$ cat config.mk
export PLATFORM = ihp-sg13g2
export DESIGN_NAME = uart_ram_dump_tx_flat
export DESIGN_NICKNAME = d
export VERILOG_FILES = /design/src/rtl/uart_ram_dump_tx_if.sv /design/src/rtl/uart_ram_dump_tx.sv /design/src/flat_wrapper.sv
export SDC_FILE = /design/constraint.sdc
export NUM_CORES = 1
export LEC_CHECK = 0
export BUFFER_PORTS_ARGS = -buffer_cell sg13g2_buf_2
export CAP_MARGIN = 20
export CORE_UTILIZATION = 65
export CTS_CLUSTER_SIZE = 6
export DETAILED_ROUTE_END_ITERATION = 12
export HOLD_SLACK_MARGIN = 0.12
export PLACE_DENSITY = 0.92
export REMOVE_ABC_BUFFERS = 1
export SYNTH_ARGS = -nofsm -noshare
export SYNTH_HDL_FRONTEND = slang
export SYNTH_SLANG_ARGS = --single-unit
$ cat constraint.sdc
create_clock -name clk -period 2 [get_ports clk]
set_clock_uncertainty 0.05 [all_clocks]
set_input_delay 0.2 -clock clk [delete_from_list [all_inputs] [get_ports clk]]
set_output_delay 0.2 -clock clk [all_outputs]
set_load 0.02 [all_outputs]
$ cat src/rtl/uart_ram_dump_tx_if.sv
`default_nettype none
// ============================================================================
// Module   : uart_ram_dump_tx_if
// Purpose  : Bundles the dump transmitter's control, RAM read port and UART
//            line signals. master = transmitter, slave = RAM/host side.
// Revision : 1.0 - initial release
// ============================================================================
interface uart_ram_dump_tx_if #(
    parameter int ADDR_W = 5,
    parameter int DATA_W = 4
);
    logic              start;
    logic [ADDR_W-1:0] rd_addr;
    logic [DATA_W-1:0] rd_data;
    logic              tx;
    logic              busy;
    logic              done;

    modport master (
        input  start,
        input  rd_data,
        output rd_addr,
        output tx,
        output busy,
        output done
    );

    modport slave (
        output start,
        output rd_data,
        input  rd_addr,
        input  tx,
        input  busy,
        input  done
    );
endinterface
`default_nettype wire

$ cat src/rtl/uart_ram_dump_tx.sv
`default_nettype none
// ============================================================================
// Module   : uart_ram_dump_tx
// Purpose  : Reads the nibble RAM back one address at a time and sends each
//            word as an uppercase ASCII hex character over UART 8N1, ending
//            the dump with CR, LF.
// Revision : 1.0 - initial release
// ============================================================================
module uart_ram_dump_tx #(
    parameter int CLKS_PER_BIT = 868,
    parameter int ADDR_W       = 5,
    parameter int DEPTH        = 32,
    parameter int DATA_W       = 4
) (
    input  wire logic            clk,
    input  wire logic            reset_n,
    uart_ram_dump_tx_if.master   bus
);
    localparam int C_BAUD_W = (CLKS_PER_BIT > 1) ? $clog2(CLKS_PER_BIT) : 1;
    localparam int C_CHAR_W = $clog2(DEPTH + 2);

    localparam logic [C_BAUD_W-1:0] c_BAUD_LAST = C_BAUD_W'(CLKS_PER_BIT - 1);
    // Character indices past the RAM contents select the line terminator.
    localparam logic [C_CHAR_W-1:0] c_CHAR_CR   = C_CHAR_W'(DEPTH);
    localparam logic [C_CHAR_W-1:0] c_CHAR_LF   = C_CHAR_W'(DEPTH + 1);

    localparam logic [2:0] c_IDLE  = 3'd0;
    localparam logic [2:0] c_FETCH = 3'd1;
    localparam logic [2:0] c_LATCH = 3'd2;
    localparam logic [2:0] c_START = 3'd3;
    localparam logic [2:0] c_DATA  = 3'd4;
    localparam logic [2:0] c_STOP  = 3'd5;
    localparam logic [2:0] c_NEXT  = 3'd6;

    logic [2:0]          r_state;
    logic [C_BAUD_W-1:0] r_baud;
    logic [2:0]          r_bit;
    logic [C_CHAR_W-1:0] r_char;
    logic [7:0]          r_shift;
    logic [ADDR_W-1:0]   r_rd_addr;
    logic                r_tx;
    logic                r_busy;
    logic                r_done;

    logic [C_CHAR_W-1:0] w_char_next;
    logic                w_baud_last;

    // 0..9 map to '0'..'9'; 10..15 map to 'A'..'F' (0x41 + v - 10 = 0x37 + v).
    function automatic logic [7:0] hex_ascii(input logic [3:0] v);
        if (v < 4'd10)
            hex_ascii = 8'h30 + {4'h0, v};
        else
            hex_ascii = 8'h37 + {4'h0, v};
    endfunction

    assign w_char_next = r_char + C_CHAR_W'(1);
    assign w_baud_last = (r_baud == c_BAUD_LAST);

    // Dump sequencer: fetch, latch, then serialise one character per frame.
    always_ff @(posedge clk or negedge reset_n) begin
        if (!reset_n) begin
            r_state   <= c_IDLE;
            r_baud    <= '0;
            r_bit     <= '0;
            r_char    <= '0;
            r_shift   <= '0;
            r_rd_addr <= '0;
            r_tx      <= 1'b1;
            r_busy    <= 1'b0;
            r_done    <= 1'b0;
        end else begin
            r_done <= 1'b0;
            case (r_state)
                c_IDLE: begin
                    r_tx   <= 1'b1;
                    r_busy <= 1'b0;
                    if (bus.start) begin
                        r_rd_addr <= '0;
                        r_char    <= '0;
                        r_busy    <= 1'b1;
                        r_state   <= c_FETCH;
                    end
                end
                // One cycle for the RAM's registered address to take effect.
                c_FETCH: r_state <= c_LATCH;
                c_LATCH: begin
                    if (r_char == c_CHAR_CR)
                        r_shift <= 8'h0D;
                    else if (r_char == c_CHAR_LF)
                        r_shift <= 8'h0A;
                    else
                        r_shift <= hex_ascii(bus.rd_data);
                    r_baud  <= '0;
                    r_tx    <= 1'b0;
                    r_state <= c_START;
                end
                c_START: begin
                    if (w_baud_last) begin
                        r_baud  <= '0;
                        r_bit   <= '0;
                        r_tx    <= r_shift[0];
                        r_state <= c_DATA;
                    end else begin
                        r_baud <= r_baud + C_BAUD_W'(1);
                    end
                end
                c_DATA: begin
                    if (w_baud_last) begin
                        r_baud  <= '0;
                        r_shift <= {1'b0, r_shift[7:1]};
                        r_bit   <= r_bit + 3'd1;
                        if (r_bit == 3'd7) begin
                            r_tx    <= 1'b1;
                            r_state <= c_STOP;
                        end else begin
                            // Next bit on the line is what becomes shift[0].
                            r_tx <= r_shift[1];
                        end
                    end else begin
                        r_baud <= r_baud + C_BAUD_W'(1);
                    end
                end
                c_STOP: begin
                    if (w_baud_last) begin
                        r_baud  <= '0;
                        // Registered so done is visible exactly in NEXT.
                        r_done  <= (r_char == c_CHAR_LF);
                        r_state <= c_NEXT;
                    end else begin
                        r_baud <= r_baud + C_BAUD_W'(1);
                    end
                end
                c_NEXT: begin
                    if (r_char == c_CHAR_LF) begin
                        r_busy  <= 1'b0;
                        r_state <= c_IDLE;
                    end else begin
                        r_char <= w_char_next;
                        if (w_char_next < c_CHAR_CR)
                            r_rd_addr <= ADDR_W'(w_char_next);
                        r_state <= c_FETCH;
                    end
                end
                default: r_state <= c_IDLE;
            endcase
        end
    end

    assign bus.rd_addr = r_rd_addr;
    assign bus.tx      = r_tx;
    assign bus.busy    = r_busy;
    assign bus.done    = r_done;
endmodule
`default_nettype wire

$ cat src/flat_wrapper.sv
// flat-port wrapper written by rule: the top's interface ports become plain ports
module uart_ram_dump_tx_flat 
#(
    parameter int CLKS_PER_BIT = 868,
    parameter int ADDR_W       = 5,
    parameter int DEPTH        = 32,
    parameter int DATA_W       = 4
)
  (clk, reset_n, bus_start, bus_rd_data, bus_rd_addr, bus_tx, bus_busy, bus_done);
  uart_ram_dump_tx_if #(.ADDR_W(ADDR_W), .DATA_W(DATA_W)) bus_i ();
  input  wire logic clk;
  input  wire logic reset_n;
  input wire logic [$bits(bus_i.start)-1:0] bus_start;
  input wire logic [$bits(bus_i.rd_data)-1:0] bus_rd_data;
  output wire logic [$bits(bus_i.rd_addr)-1:0] bus_rd_addr;
  output wire logic [$bits(bus_i.tx)-1:0] bus_tx;
  output wire logic [$bits(bus_i.busy)-1:0] bus_busy;
  output wire logic [$bits(bus_i.done)-1:0] bus_done;
  assign bus_i.start = bus_start;
  assign bus_i.rd_data = bus_rd_data;
  assign bus_rd_addr = bus_i.rd_addr;
  assign bus_tx = bus_i.tx;
  assign bus_busy = bus_i.busy;
  assign bus_done = bus_i.done;
  uart_ram_dump_tx #(.CLKS_PER_BIT(CLKS_PER_BIT), .ADDR_W(ADDR_W), .DEPTH(DEPTH), .DATA_W(DATA_W)) u_core (.clk(clk), .reset_n(reset_n), .bus(bus_i));
endmodule
### Word-level counts from Yosys, hierarchy flattened

Cells that the tools add are included.

| storage, ports and cells | value |
|---|---|
| bits in registers | 38 |
| bits in latches | 0 |
| memory bits (writable) | 0 |
| ROM bits | 0 |
| input bits | 7 |
| output and inout port bits | 8 |
| logic and storage cells | 81 |
| memories | 0 |

| operators by class | value |
|---|---|
| add/sub/neg operators | 5 |
| $mul | 0 |
| divide/modulo/power cells | 0 |
| order comparisons | 2 |
| eq/ne operators | 18 |
| shift-type cells | 0 |
| muxes and demuxes | 33 |
| bitwise operators | 0 |
| reductions and logical operators | 14 |

Operators with widths:

| kind | count |
|---|---|
| $mux 8 | 4 |
| $mux 3 | 7 |
| $pmux 3 s7 | 1 |
| $pmux 10 s2 | 1 |
| $pmux 8 s2 | 1 |
| $mux 5 | 3 |
| $add 6x4->7 const A | 2 |
| $eq 3x3->1 const B | 4 |
| $eq 6x6->1 const B | 2 |
| $mux 6 | 2 |
| $ne 2x1->1 const B | 6 |
| $pmux 6 s2 | 1 |
| $add 10x1->10 const B | 1 |
| $eq 10x10->1 const B | 1 |
| $mux 10 | 1 |
| $pmux 5 s2 | 1 |
| $reduce_and 3->1 | 3 |
| $mux 1 | 8 |
| $reduce_bool 2->1 | 4 |
| $add 6x1->6 const B | 1 |
| $eq 3x2->1 const B | 2 |
| $lt 6x6->1 const B | 1 |
| $pmux 3 s2 | 1 |
| $reduce_and 5->1 | 1 |
| other kinds (11) | 13 |

### Depth between registers and ports, before layout

Gate-level depths: netlist of run 1.

| logic depth | value |
|---|---|
| depth in word-level cells | 5 |
| depth in mapped cells | 7 |

### Worst setup path before layout of run 1

OpenSTA, ideal clock, no wires.

| timing path | value |
|---|---|
| path kind | flip-flop to flip-flop |
| start point | register u_core.r_baud[0] |
| end point | register u_core.r_bit[2] |
| setup time | 138 ps |
| arrival | 1026 ps |
| data required time | 1812 ps |
| path slack | 786 ps |
| stages on the path, launching flop included | 8 |
| path buffers | 2 |
| path through | dfrbpq_1 -> buf_8 -> nand3b_1 -> or4_2 -> buf_4 -> nor2_2 -> nand3_1 -> a221oi_1 |

| on the way | value |
|---|---|
| cells in the longest elaborated chain, start to end | 3 |
| elaborated cells on any way between the ends | 4 |
| those cells by class | eq/ne: 3; reduce/logical: 1 |

RTL lines:

| item | RTL line | source |
|---|---|---|
| start, declared | uart_ram_dump_tx.sv:36 | `logic [C_BAUD_W-1:0] r_baud;` |
| start signal, assigned | uart_ram_dump_tx.sv:104 | `r_baud <= r_baud + C_BAUD_W'(1);` |
| start signal, assigned | uart_ram_dump_tx.sv:120 | `r_baud <= r_baud + C_BAUD_W'(1);` |
| start signal, assigned | uart_ram_dump_tx.sv:130 | `r_baud <= r_baud + C_BAUD_W'(1);` |
| $eq 10x10->1 (*) | uart_ram_dump_tx.sv:57 | `assign w_baud_last = (r_baud == c_BAUD_LAST);` |
| $ne 2x1->1 (no line) | -- |  |
| $reduce_and 3->1 (no line) (*) | -- |  |
| end signal, assigned | uart_ram_dump_tx.sv:111 | `r_bit <= r_bit + 3'd1;` |
| end, declared | uart_ram_dump_tx.sv:37 | `logic [2:0] r_bit;` |

Every way passes the cells marked *; elsewhere a longest branch is shown, timed or not.
A chain may end at the register's enable or synchronous reset.

### Worst setup path after layout of run 1

| timing path | value |
|---|---|
| start point | register u_core.r_baud[1] |
| end point | register u_core.r_shift[2] |

| on the way | value |
|---|---|
| cells in the longest elaborated chain, start to end | 3 |

RTL lines:

| item | RTL line | source |
|---|---|---|
| $eq 10x10->1 | uart_ram_dump_tx.sv:57 |  |
| $ne 2x1->1 (no line) | -- |  |
| $reduce_and 2->1 (no line) | -- |  |
| end signal, assigned | uart_ram_dump_tx.sv:92 | `r_shift <= hex_ascii(bus.rd_data);` |
| end signal, assigned | uart_ram_dump_tx.sv:110 | `r_shift <= {1'b0, r_shift[7:1]};` |
| end, declared | uart_ram_dump_tx.sv:39 | `logic [7:0] r_shift;` |

Every way passes these cells.

==> run summary, run 1 <==
The flow ran to the end, and the final reports show no timing, DRC or antenna violations. The total number of nets in the final design is 286. The total of hold buffers inserted after clock tree synthesis is 0. The final antenna diode count is 0. The switching power is 0.199 mW.

The top-level port count is 15. The non-filler instance count after layout came out at 280. Setup repair after global routing left no endpoint under its margin. The sequential area share after synthesis came out at 46.6%. The critical path in this run is classified as reg -> reg.

The fraction of power spent switching nets came out at 14.7%. The final total negative setup slack is 0 ps. The cell count after synthesis came out at 248. TritonCTS built the clock tree. Traced cell by cell, the critical path runs through nand3b_1 -> nor4_2 -> a21oi_2 -> buf_1 -> a221oi_1 -> a21o_1.

Metal2 is the most crowded layer. The remaining design rule violation count came out at 0. The total half-perimeter wirelength after legalization and detailed placement came out at 4690 µm. The pin slew with the least headroom to its limit came out at 358 ps. The highest attainable clock frequency came out at 664 MHz. For this run, the detailed router's first-pass iteration total came to 4. The insertion delay to the later sink of the worst-skew pair is 230 ps. The worst hold path belongs to the class in -> async. The mean cell area of the mapped netlist came out at 15.7 µm². The number of max-cap violations is 0. The required time of the worst setup path is 2060 ps. The combinational share of power came out at 2.6%. The CTS clock-pin slew for the worst setup and hold paths came out at 40 ps. The number of register bits inferred by synthesis came out at 37.

The TritonCTS buffer count is 9. The routing usage on Metal4 came out at 0.0385%. In the finished design, the share of the clock period the worst path needs comes to 75.2%. The width of the chip is 112 µm.

The number of cell rows is 20. The number of tap cells inserted is 0. Summed over all cells, the static leakage comes to 128 nW.

The share of layout cells above drive strength 1 came out at 10.7%. Of the total power, registers draw 72.1%. The slowest stage of the critical path belongs to the cell sg13g2_nor4_2. The maximum number of pins on one net before global-route repair came out at 9.

The minimum hold slack is 143 ps. The most critical setup path has its startpoint at u_core.r_baud[1]. The floorplan step set the die height to 112 µm. The die covers 0.0126 mm². The post-cts resize count came out at 0. The number of H-tree levels came out at 3. The first global-routing pass estimated 10,500 µm of wire. The netlist uses 35 different library cells. The core occupancy in the finished layout came out at 71.7%.

The largest fanout on the critical path is 8. The stage delay of the slowest cell on the critical path is 370 ps. The tree is rooted in a sg13g2_buf_4. The number of vias per cell after detailed routing came out at 6.55. The share of total power dissipated in the clock network is 25.3%. Across the VDD grid, the largest voltage drop is 0.00390 V. The final weighted congestion in routability-driven placement is 0.494. For this run, global-route usage on Metal2 was measured as 19.8%. The count of routing violations after the opening detailed-route iteration is 142. In this run the remaining antenna-violating nets after routing total 0. The final max-slew violation count is 0. The Metal3 routing resource usage after global routing is 11.2%. sg13g2_dfrbpq_1 takes more of the synthesized area than any other cell. The internal power is 1.16 mW. The via count of the first global-routing pass came out at 1,842. Input and output buffers added on the ports amount to 14. For this configuration, the core starts out at a cell density of 67.1%. Summed over all layers, the global routing overflow is 0. The total instance count after detailed placement is 268. The data arrival time at the worst-slack endpoint is 1570 ps.

The wire length reported by the detailed router came out at 6360 µm. The kind of start point of the critical path is a flip-flop. The post-route total power came out at 1.36 mW.

Dividing the detail-routed wire length by the instance count gives 22.7 µm. STA classifies the critical path endpoint as a flip-flop. The number of warnings reported in the yosys synthesis log came out at 1. The number of endpoints failing setup at the final stage came out at 0. The most used flip-flop cell after synthesis is sg13g2_dfrbpq_1.

The number of max-fanout violations in the final report is 0. The worst pin sits at a relative slew slack of 85.7%. After synthesis, the cell types taking the most area are sg13g2_dfrbpq_1 47%, sg13g2_a21oi_1 4.9%, sg13g2_nand2_1 4.1%, sg13g2_nor2_1 4.1%, sg13g2_o21ai_1 4.0%.

The mapped cell area is 0.00389 mm². The layout-stage area growth over the synthesis result came out at 6.85%. The maximum buffer depth of the clock tree is 2. The initial antenna violation count is 0. The clock sink total came out at 37. The core region area is 0.00581 mm². The power density normalized to cell area is 326 mW/mm². In the global route stage, overall resource usage came out at 7.47%.

The top cell type's share of synthesized area came out at 46.6%. The final route contains 1,833 vias. The routed design could run at a clock period as short as 1500 ps. The post-CTS setup buffer count is 0. The startpoint identified for the worst register-to-register timing path is u_core.r_baud[1].

The number of hold violations in the final report came to 0.
==> cell type report <==
type	instances	area, µm²
Multi-Input combinational cell	185	1870
Sequential cell	37	1810
Fill cell	258	1650
Timing Repair Buffer	31	250
Clock buffer	9	131
Inverter	15	81.6
Clock inverter	3	16.3
==> synth_stat cells (all sizes together), types with 4 or more instances <==
master	number
inv	15
a21o	11
xnor2	7
nor3	11
nor2	23
a221oi	9
nand3	9
a21oi	22
nand3b	4
xor2	5
and2	6
buf	11
nand2b	12
dfrbpq	37
nand2	22
and3	4
o21ai	17
a22oi	4
or2	5
==> layer usage <==
layer | vias to the layer above | routed length (µm)
Metal1 | 953 | -
Metal2 | 818 | 3310
Metal3 | 62 | 2760
Metal4 | 0 | 297
Metal5 | - | 0
==> layout by cell type (no fill, tap or decap), drive strengths merged, types with 9 or more instances in the layout <==
cell	netlist	final
nand2	22	22
a21oi	22	22
dfrbpq	37	37
nand3	9	9
buf	11	40
inv	15	18
a221oi	9	9
o21ai	17	17
nand2b	12	12
nor2	23	23
nor3	11	11
a21o	11	11
==> worst max-delay path, delay by kind of cell (launching register included) <==
| kind | cells | cell delay (ps) |
|---|---|---|
| AND/OR/NAND/NOR | 2 | 550 |
| AO/OA/AOI/OAI | 3 | 390 |
| buffers and inverters | 1 | 170 |
| flip-flops | 1 | 250 |
==> registers in the layout, indices dropped and copies added, names as in the netlist <==
signal	cells
u_core.bus.tx	1
u_core.bus.rd_addr	5
u_core.r_shift	7
u_core.bus.done	1
u_core.r_state	3
u_core.r_char	6
u_core.r_baud	10
u_core.r_bit	3
u_core.bus.busy	1
==> path summary, 6_finish.rpt <==
| path | depth (start not counted) | end | slack, ps |
|---|---|---|---|
| worst max-delay path | 6 | u_core.r_shift[2] | 500 |
| worst min-delay path | 1 | u_core.bus.rd_addr[3] | 140 |
| worst max register to register | 6 | u_core.r_shift[2] | 500 |
| worst min register to register | 2 | u_core.r_shift[6] | 250 |
| max in group asynchronous | 3 | u_core.r_baud[1] | 1210 |
| min in group clk | 3 | u_core.bus.busy | 160 |
==> power by group through the flow <==
stage	combinational (mW)	clock [mW]	sequential (mW)
2_1_floorplan	0.0156	0	0.987
3_3_place_gp	0.0337	0	0.987
3_5_place_dp	0.0350	0	0.987
4_1_cts	0.0351	0.348	0.976
5_1_grt	0.0396	0.377	0.976
6_report	0.0351	0.344	0.977
==> logic make-up (layout without fill, tap and decap cells) <==
group	Yosys count	after routing	synth area share [%]
muxes	2	2	0.932
xor gates and xnor gates	12	12	4.47
DFF	37	37	46.6
and+or+nand+nor	108	108	25.3
AOI/OAI and AO/OA	63	63	17.3
buffers and inverters	26	58	5.45
==> stage by stage <==
step                instance area [µm²]  setup WS [ps]
detailed placement                 4010            500
global placement                   4010            573
finish                             4160            495
CTS                                4160            488
floorplan                          3760            707
global route                       4160            316
(Power assumes the default switching activity.)
==> run 2: changes to the inputs <==
--- a/config.mk
+++ b/config.mk
@@ -7,11 +7,11 @@
 export LEC_CHECK = 0
 export BUFFER_PORTS_ARGS = -buffer_cell sg13g2_buf_2
 export CAP_MARGIN = 20
-export CORE_UTILIZATION = 65
+export CORE_UTILIZATION = 60
 export CTS_CLUSTER_SIZE = 6
 export DETAILED_ROUTE_END_ITERATION = 12
 export HOLD_SLACK_MARGIN = 0.12
-export PLACE_DENSITY = 0.92
+export PLACE_DENSITY = 0.86
 export REMOVE_ABC_BUFFERS = 1
 export SYNTH_ARGS = -nofsm -noshare
 export SYNTH_HDL_FRONTEND = slang
==> constraint.sdc (replaced) <==
create_clock -name clk -period 1.5 [get_ports clk]
set_clock_uncertainty 0.05 [all_clocks]
set_input_delay 0.15 -clock clk [delete_from_list [all_inputs] [get_ports clk]]
set_output_delay 0.15 -clock clk [all_outputs]
set_load 0.02 [all_outputs]
==> run 2 against run 1 <==
Against the previous run: cell count is 3.9% higher; setup slack worse by 370 ps; maximum frequency is 9.6% higher; flip-flop and latch count stayed put; utilization is 1.1 points lower; critical path depth stayed put; combinational power is 50% higher; first-iteration DRC count is 2.1% lower; critical path type unchanged; critical endpoint is now u_core.r_shift[1]; largest cell class unchanged.
==> run summary, run 2 (synthesis gave the netlist of run 1 again) <==
The core region area came out at 0.00606 mm². In the layout the commonest cells are 37 x sg13g2_dfrbpq_1, 22 x sg13g2_nand2_1, 22 x sg13g2_nor2_1, 22 x sg13g2_buf_1, 21 x sg13g2_a21oi_1. The leading cell type in the layout, fill and taps excluded is sg13g2_dfrbpq_1. The number of endpoints failing setup at the final stage came out at 0.

The initial antenna violation count is 0. The maximum number of pins on one net before global-route repair came out at 9. Dividing the detail-routed via count by the number of cells gives 6.35. Across the run, the number of max-cap violations was 0. The die is 116 µm tall. The area of the die is 0.0134 mm².

The power density normalized to cell area came out at 422 mW/mm². The pin slew with the least headroom to its limit came out at 256 ps. The CTS clock-pin slew for the worst setup and hold paths is 40 ps.

The kind of path behind the tightest hold check is in -> reg. The flip-flop count of the largest register, all copies and words added is 10. STA puts the critical path data arrival time at 1420 ps.

The width of the chip is 116 µm. The global-route usage over all layers came out at 7.16%. The final setup slack of the worst path came out at 127 ps. The non-filler instance count after layout is 291. The root buffer cell is sg13g2_buf_4.

In this run the deepest clock path goes through 2 buffers. The worst slew margin relative to its limit is 89.8%. After detailed routing, the wire length on Metal2 is 3650 µm. Walking the worst path, the cells encountered are nand3b_1 -> nor4_2 -> a21oi_2 -> buf_1 -> a21oi_1 -> a22oi_1. The flop-to-flop setup slack came out at 130 ps.

Together, buffers and inverters on the worst path number 1. The number of vias after detailed routing is 1,849. The insertion delay to the later sink of the worst-skew pair is 220 ps.

Before CTS, the worst setup slack after placement is 173 ps. The detailed router used layers up to and including Metal4. STA classifies the critical path startpoint as a flip-flop. Setup repair after global routing left no endpoint under its margin. For this run, design rule violations remaining after detail routing come to 0.

For this run the aggregate overflow at the end of global routing stands at 0. The smallest clock period supported by the final layout is computed as 1370 ps. The total half-perimeter wirelength after legalization and detailed placement is 5010 µm. The final antenna diode count is 0. The number of H-tree levels came out at 3. At the end of the flow, the number of nets in the layout was 297. Once the floorplan was initialized, standard cells occupied 64.3% of the core. The register with the most flip-flops in the final layout is u_core.r_baud. The average routed wire per standard cell is 22.7 µm. The total length of routed Metal3 wires is 2730 µm.

The count of routing violations after the opening detailed-route iteration is 139. The number of hold violations in the final report came to 0. The number of cell rows is 20.

By startpoint and endpoint, the worst setup path is classified as reg -> reg. The number of clock buffers added by TritonCTS is 9. The flow ran to the end, and the final reports show no timing, DRC or antenna violations. The via count of the first global-routing pass came out at 1,820. The number of iterations in the first detailed-routing pass is 4. The final max-slew violation count came out at 0.

The placed instances occupy a cell area of 0.00408 mm². The finished cells cover 0.00427 mm². For the worst setup path, the data required time is 1540 ps. Relative to the synthesized area, the layout overhead comes to 9.74%. The total instance count after detailed placement came out at 276.

The largest registers in the layout are u_core.r_baud: 10 flops, u_core.r_shift: 7 flops, u_core.r_char: 6 flops. The CTS tree is built. Across the placement rows, the number of tap cells is 0.

The largest individual stage delay along the critical path comes from the cell sg13g2_nor4_2. The count of antenna-violating nets left after detailed routing came out at 0. Measured on the finished design, the core utilization comes to 70.5%. The leakage component of the power came out at 131 nW. The Metal4 routed wirelength is 220 µm. The part of the cycle the worst path needs came out at 91.5%. Among cell families on the critical path, the largest total delay comes from simple AND/OR/NAND/NOR gates. The clock sink total is 37. The worst setup path is captured at a flip-flop.

The worst IR drop on VDD is 0.00383 V. The highest attainable clock frequency came out at 729 MHz. The post-CTS setup buffer count came out at 0. Routability-driven placement finished with a final weighted congestion of 0.498. In this run the tool buffered the top-level ports with 14 buffer cells.

The share of layout cells above drive strength 1 is 11.3%. The first-pass GRT wire length came out at 10,800 µm. In this run the worst path has a maximum fanout of 8. The stage delay of the slowest cell on the critical path came out at 290 ps. The final total negative setup slack is 0 ps. The post-cts resize count is 0. The top-level port count came out at 15. After detailed routing, the total wire length is 6610 µm. In this run, post-CTS hold repair placed 3 buffers. The number of max-fanout violations in the final report came out at 0.
run 2: power breakdown:
group	switching (mW)	internal, mW	total, mW
clock	0.225	0.226	0.450
sequential	0.00393	1.30	1.30
combinational	0.0288	0.0237	0.0525
total	0.257	1.55	1.80
run 2: worst paths after layout:
path | cells after the start | startpoint | to
worst max-delay path | 6 | u_core.r_baud[1] | u_core.r_shift[1]
worst min-delay path | 4 | bus_rd_data[2] | u_core.r_shift[3]
worst max register to register | 6 | u_core.r_baud[1] | u_core.r_shift[1]
worst min register to register | 2 | u_core.r_shift[6] | u_core.r_shift[6]
max in group asynchronous | 4 | reset_n | u_core.bus.rd_addr[4]
min in group asynchronous | 2 | reset_n | u_core.r_char[0]
run 2: cell type report:
cell class / count / area [µm²]
clock buffers: 9 / 131
clock inverters: 3 / 16.3
fillers: 301 / 1790
inverters: 15 / 81.6
multi-input cells: 185 / 1870
flip-flops and latches: 37 / 1810
repair buffers: 42 / 363
run 2: tightest hold or removal path, stage by stage:
cell and delay, ps:
sg13g2_buf_2 70, sg13g2_nor2_1 40, sg13g2_a21oi_1 90, sg13g2_a221oi_1 50
run 2: metal layers:
layer,up-vias,global-route usage [%]
Metal2,823,19.8
Metal3,42,10.1
Metal1,984,-
Metal5,-,0
Metal4,0,0
run 2: through the flow:
| stage | hold WS [ps] | power (mW) |
|---|---|---|
| 2_1_floorplan | 197 | 1.34 |
| 3_3_place_gp | 224 | 1.36 |
| 3_5_place_dp | 231 | 1.36 |
| 4_1_cts | 138 | 1.82 |
| 5_1_grt | 135 | 1.87 |
| 6_report | 153 | 1.80 |
==> run 3: changes to the inputs <==
--- a/config.mk
+++ b/config.mk
@@ -7,11 +7,11 @@
 export LEC_CHECK = 0
 export BUFFER_PORTS_ARGS = -buffer_cell sg13g2_buf_2
 export CAP_MARGIN = 20
-export CORE_UTILIZATION = 60
+export CORE_UTILIZATION = 65
 export CTS_CLUSTER_SIZE = 6
 export DETAILED_ROUTE_END_ITERATION = 12
 export HOLD_SLACK_MARGIN = 0.12
-export PLACE_DENSITY = 0.86
+export PLACE_DENSITY = 0.92
 export REMOVE_ABC_BUFFERS = 1
 export SYNTH_ARGS = -nofsm -noshare
 export SYNTH_HDL_FRONTEND = slang
==> constraint.sdc (replaced) <==
create_clock -name clk -period 1.74 [get_ports clk]
set_clock_uncertainty 0.05 [all_clocks]
set_input_delay 0.174 -clock clk [delete_from_list [all_inputs] [get_ports clk]]
set_output_delay 0.174 -clock clk [all_outputs]
set_load 0.02 [all_outputs]
==> run 3 against run 2 <==
Against the previous run: non-clock buffer count is 9 lower; largest power group unchanged; count of clock-buffer cells in the layout unchanged; critical path type unchanged; maximum frequency down 8.7%; worst hold slack improved by 14 ps; final area fell by 1.6%; sequential share of layout area grew 0.70 points.
==> run summary, run 3 (synthesis gave the netlist of run 1 again) <==
The required time of the worst setup path is 1800 ps. The min-delay analysis places its worst path in the category in -> reg. The maximum buffer depth of the clock tree is 2. The initial cell density of the core came out at 67.1%.

The total congestion overflow after global routing is 0. During I/O placement, the number of pins put on the boundary was 15. The number of endpoints failing setup at the final stage came out at 0. The number of tap cells inserted is 0. Setup repair after global routing left no endpoint under its margin.

The clock sink total came out at 37. The number of max-fanout violations in the final report came out at 0. Summed over all failing endpoints, the final setup total negative slack is 0 ps. The root buffer cell is sg13g2_buf_4.

During placement, the flow inserted port buffers numbering 14. The flip-flop count of the largest register, all copies and words added is 10. The number of cells on the worst reg-to-reg path is 5. The library cell used most frequently in the layout, excluding fill and tap cells, is sg13g2_dfrbpq_1.

The later pin in the worst-skew pair is clocked with a latency of 220 ps. The TritonCTS buffer count came out at 9. The CTS clock-pin slew for the worst setup and hold paths came out at 40 ps. The number of vias per cell after detailed routing came out at 6.63. The total half-perimeter wirelength after legalization and detailed placement came out at 4890 µm. 0 antenna diodes ended up in the layout. The final weighted congestion in routability-driven placement came out at 0.491. The register containing the most flip-flops in the final layout is u_core.r_baud. Entering global routing, the biggest net connects 9 pins. The element type at the critical path end is a flip-flop. The post-CTS setup buffer count came out at 0. Max-cap violations in this run came to 0. The via count of the first global-routing pass came out at 1,893. The number of H-tree levels came out at 3. The part of the cycle the worst path needs came out at 86.4%. The area of the die is 0.0126 mm². The width of the chip is 112 µm. The wire length reported by the detailed router is 6560 µm. The final max-slew violation count is 0.

Measured against its own limit, the worst slew margin works out to 84.4%. The share of layout cells above drive strength 1 is 11.0%. The worst hold path cell count came out at 4. The kind of start point of the critical path is a flip-flop.

The worst IR drop on VDD came out at 0.00255 V. The average routed wire per standard cell is 23.3 µm. For this run, the detailed router's first-pass iteration total came to 4. In the routed design, unresolved DRC markers number 0. The time the worst path needs with I/O delays and setup is 1500 ps. The flow ran to the end, and the final reports show no timing, DRC or antenna violations. The core region area is 0.00581 mm².

The vertical extent of the die came out at 112 µm. Post-CTS repair changed the size of 0 cells. The pin slew with the least headroom to its limit came out at 391 ps. The final setup slack of the worst path is 236 ps. The count of antenna-violating nets left after detailed routing is 0. Prior to clock tree synthesis, the placed netlist has a worst setup slack of 306 ps. Timing would allow up to 665 MHz.

The leakage component of the power is 124 nW. The power density normalized to cell area came out at 370 mW/mm². The top cell types in the final layout, fill and taps aside, are 37 x sg13g2_dfrbpq_1, 22 x sg13g2_nand2_1, 22 x sg13g2_nor2_1, 21 x sg13g2_a21oi_1, 18 x sg13g2_inv_1. The largest fanout on the critical path came out at 8. The data arrival time at the worst-slack endpoint came out at 1560 ps. The first-pass GRT wire length came out at 11,100 µm. The count of routing violations after the opening detailed-route iteration is 174. TritonCTS built the clock tree.

For this run, the total global-route usage over all layers was measured as 7.94%. In the final layout, the registers with the most flip-flops are u_core.r_baud: 10 flops, u_core.r_shift: 7 flops, u_core.r_char: 6 flops. The number of vias after detailed routing is 1,871. The number of cell rows is 20. The critical path is of the reg -> reg type. The worst register-to-register path has a setup slack of 240 ps. The layout-stage area growth over the synthesis result is 7.97%. After the last flow step, the layout net total stands at 288.

The number of hold violations in the final report came out at 0. The initial antenna violation count is 0.
## run 3: cell types whose count changed in the layout (fill, tap and decap cells not counted)
| cell | change |
|---|---|
| sg13g2_buf_1 | -7 |
| sg13g2_buf_2 | -2 |
## run 3: per-stage QoR
step	hold slack (ps)	power [mW]	util [%]	cell area, µm²	instances
6_report	168	1.56	72.4	4200	282
5_1_grt	183	1.61	72.4	4200	282
4_1_cts	158	1.56	72.4	4200	282
3_5_place_dp	233	1.17	69.0	4010	267
3_3_place_gp	223	1.17	69.0	4010	267
2_1_floorplan	213	1.15	-	3760	237
## run 3: worst paths after layout
kind	to	from
setup / recovery	u_core.r_shift[2]	u_core.r_baud[1]
hold / removal	u_core.r_shift[3]	bus_rd_data[1]
setup reg to reg	u_core.r_shift[2]	u_core.r_baud[1]
hold reg to reg	u_core.r_shift[6]	u_core.r_shift[6]
max in group asynchronous	u_core.bus.done	reset_n
min in group asynchronous	u_core.r_char[2]	reset_n
## run 3: cell type report
cell class / count / area, µm²
multi-input combinational: 185 / 1870
sequential: 37 / 1810
fill: 265 / 1600
timing repair buffer: 33 / 294
clock buffer: 9 / 131
inverter: 15 / 81.6
clock inverter: 3 / 16.3
## run 3: report_power, final
part / internal [mW] / switching [mW]
combinational: 0.0200 / 0.0247
sequential: 1.12 / 0.00357
clock: 0.195 / 0.195
## run 3: critical path, stage by stage, from the launching register on
cell             delay [ps]
sg13g2_dfrbpq_1         240
sg13g2_nand3b_1         180
sg13g2_nor4_2           390
sg13g2_a21oi_2          240
sg13g2_buf_1            160
sg13g2_a21o_1           130
## run 3: repair_timing
action | 4_1_cts | 5_1_grt
hold buffers | 3 | 0
endpoints found under the setup margin | 0 | 0
hold endpoints to repair | 5 | 0
## run 3: routing by layer
layer / share of wire [%] / up-vias / global-route usage, % / wire [µm]
Metal4: 4.7 / 0 / 0.116 / 309
Metal1: - / 958 / - / -
Metal2: 54 / 846 / 22.0 / 3530
Metal3: 42 / 67 / 11.1 / 2730
Metal5: 0 / - / 0 / 0
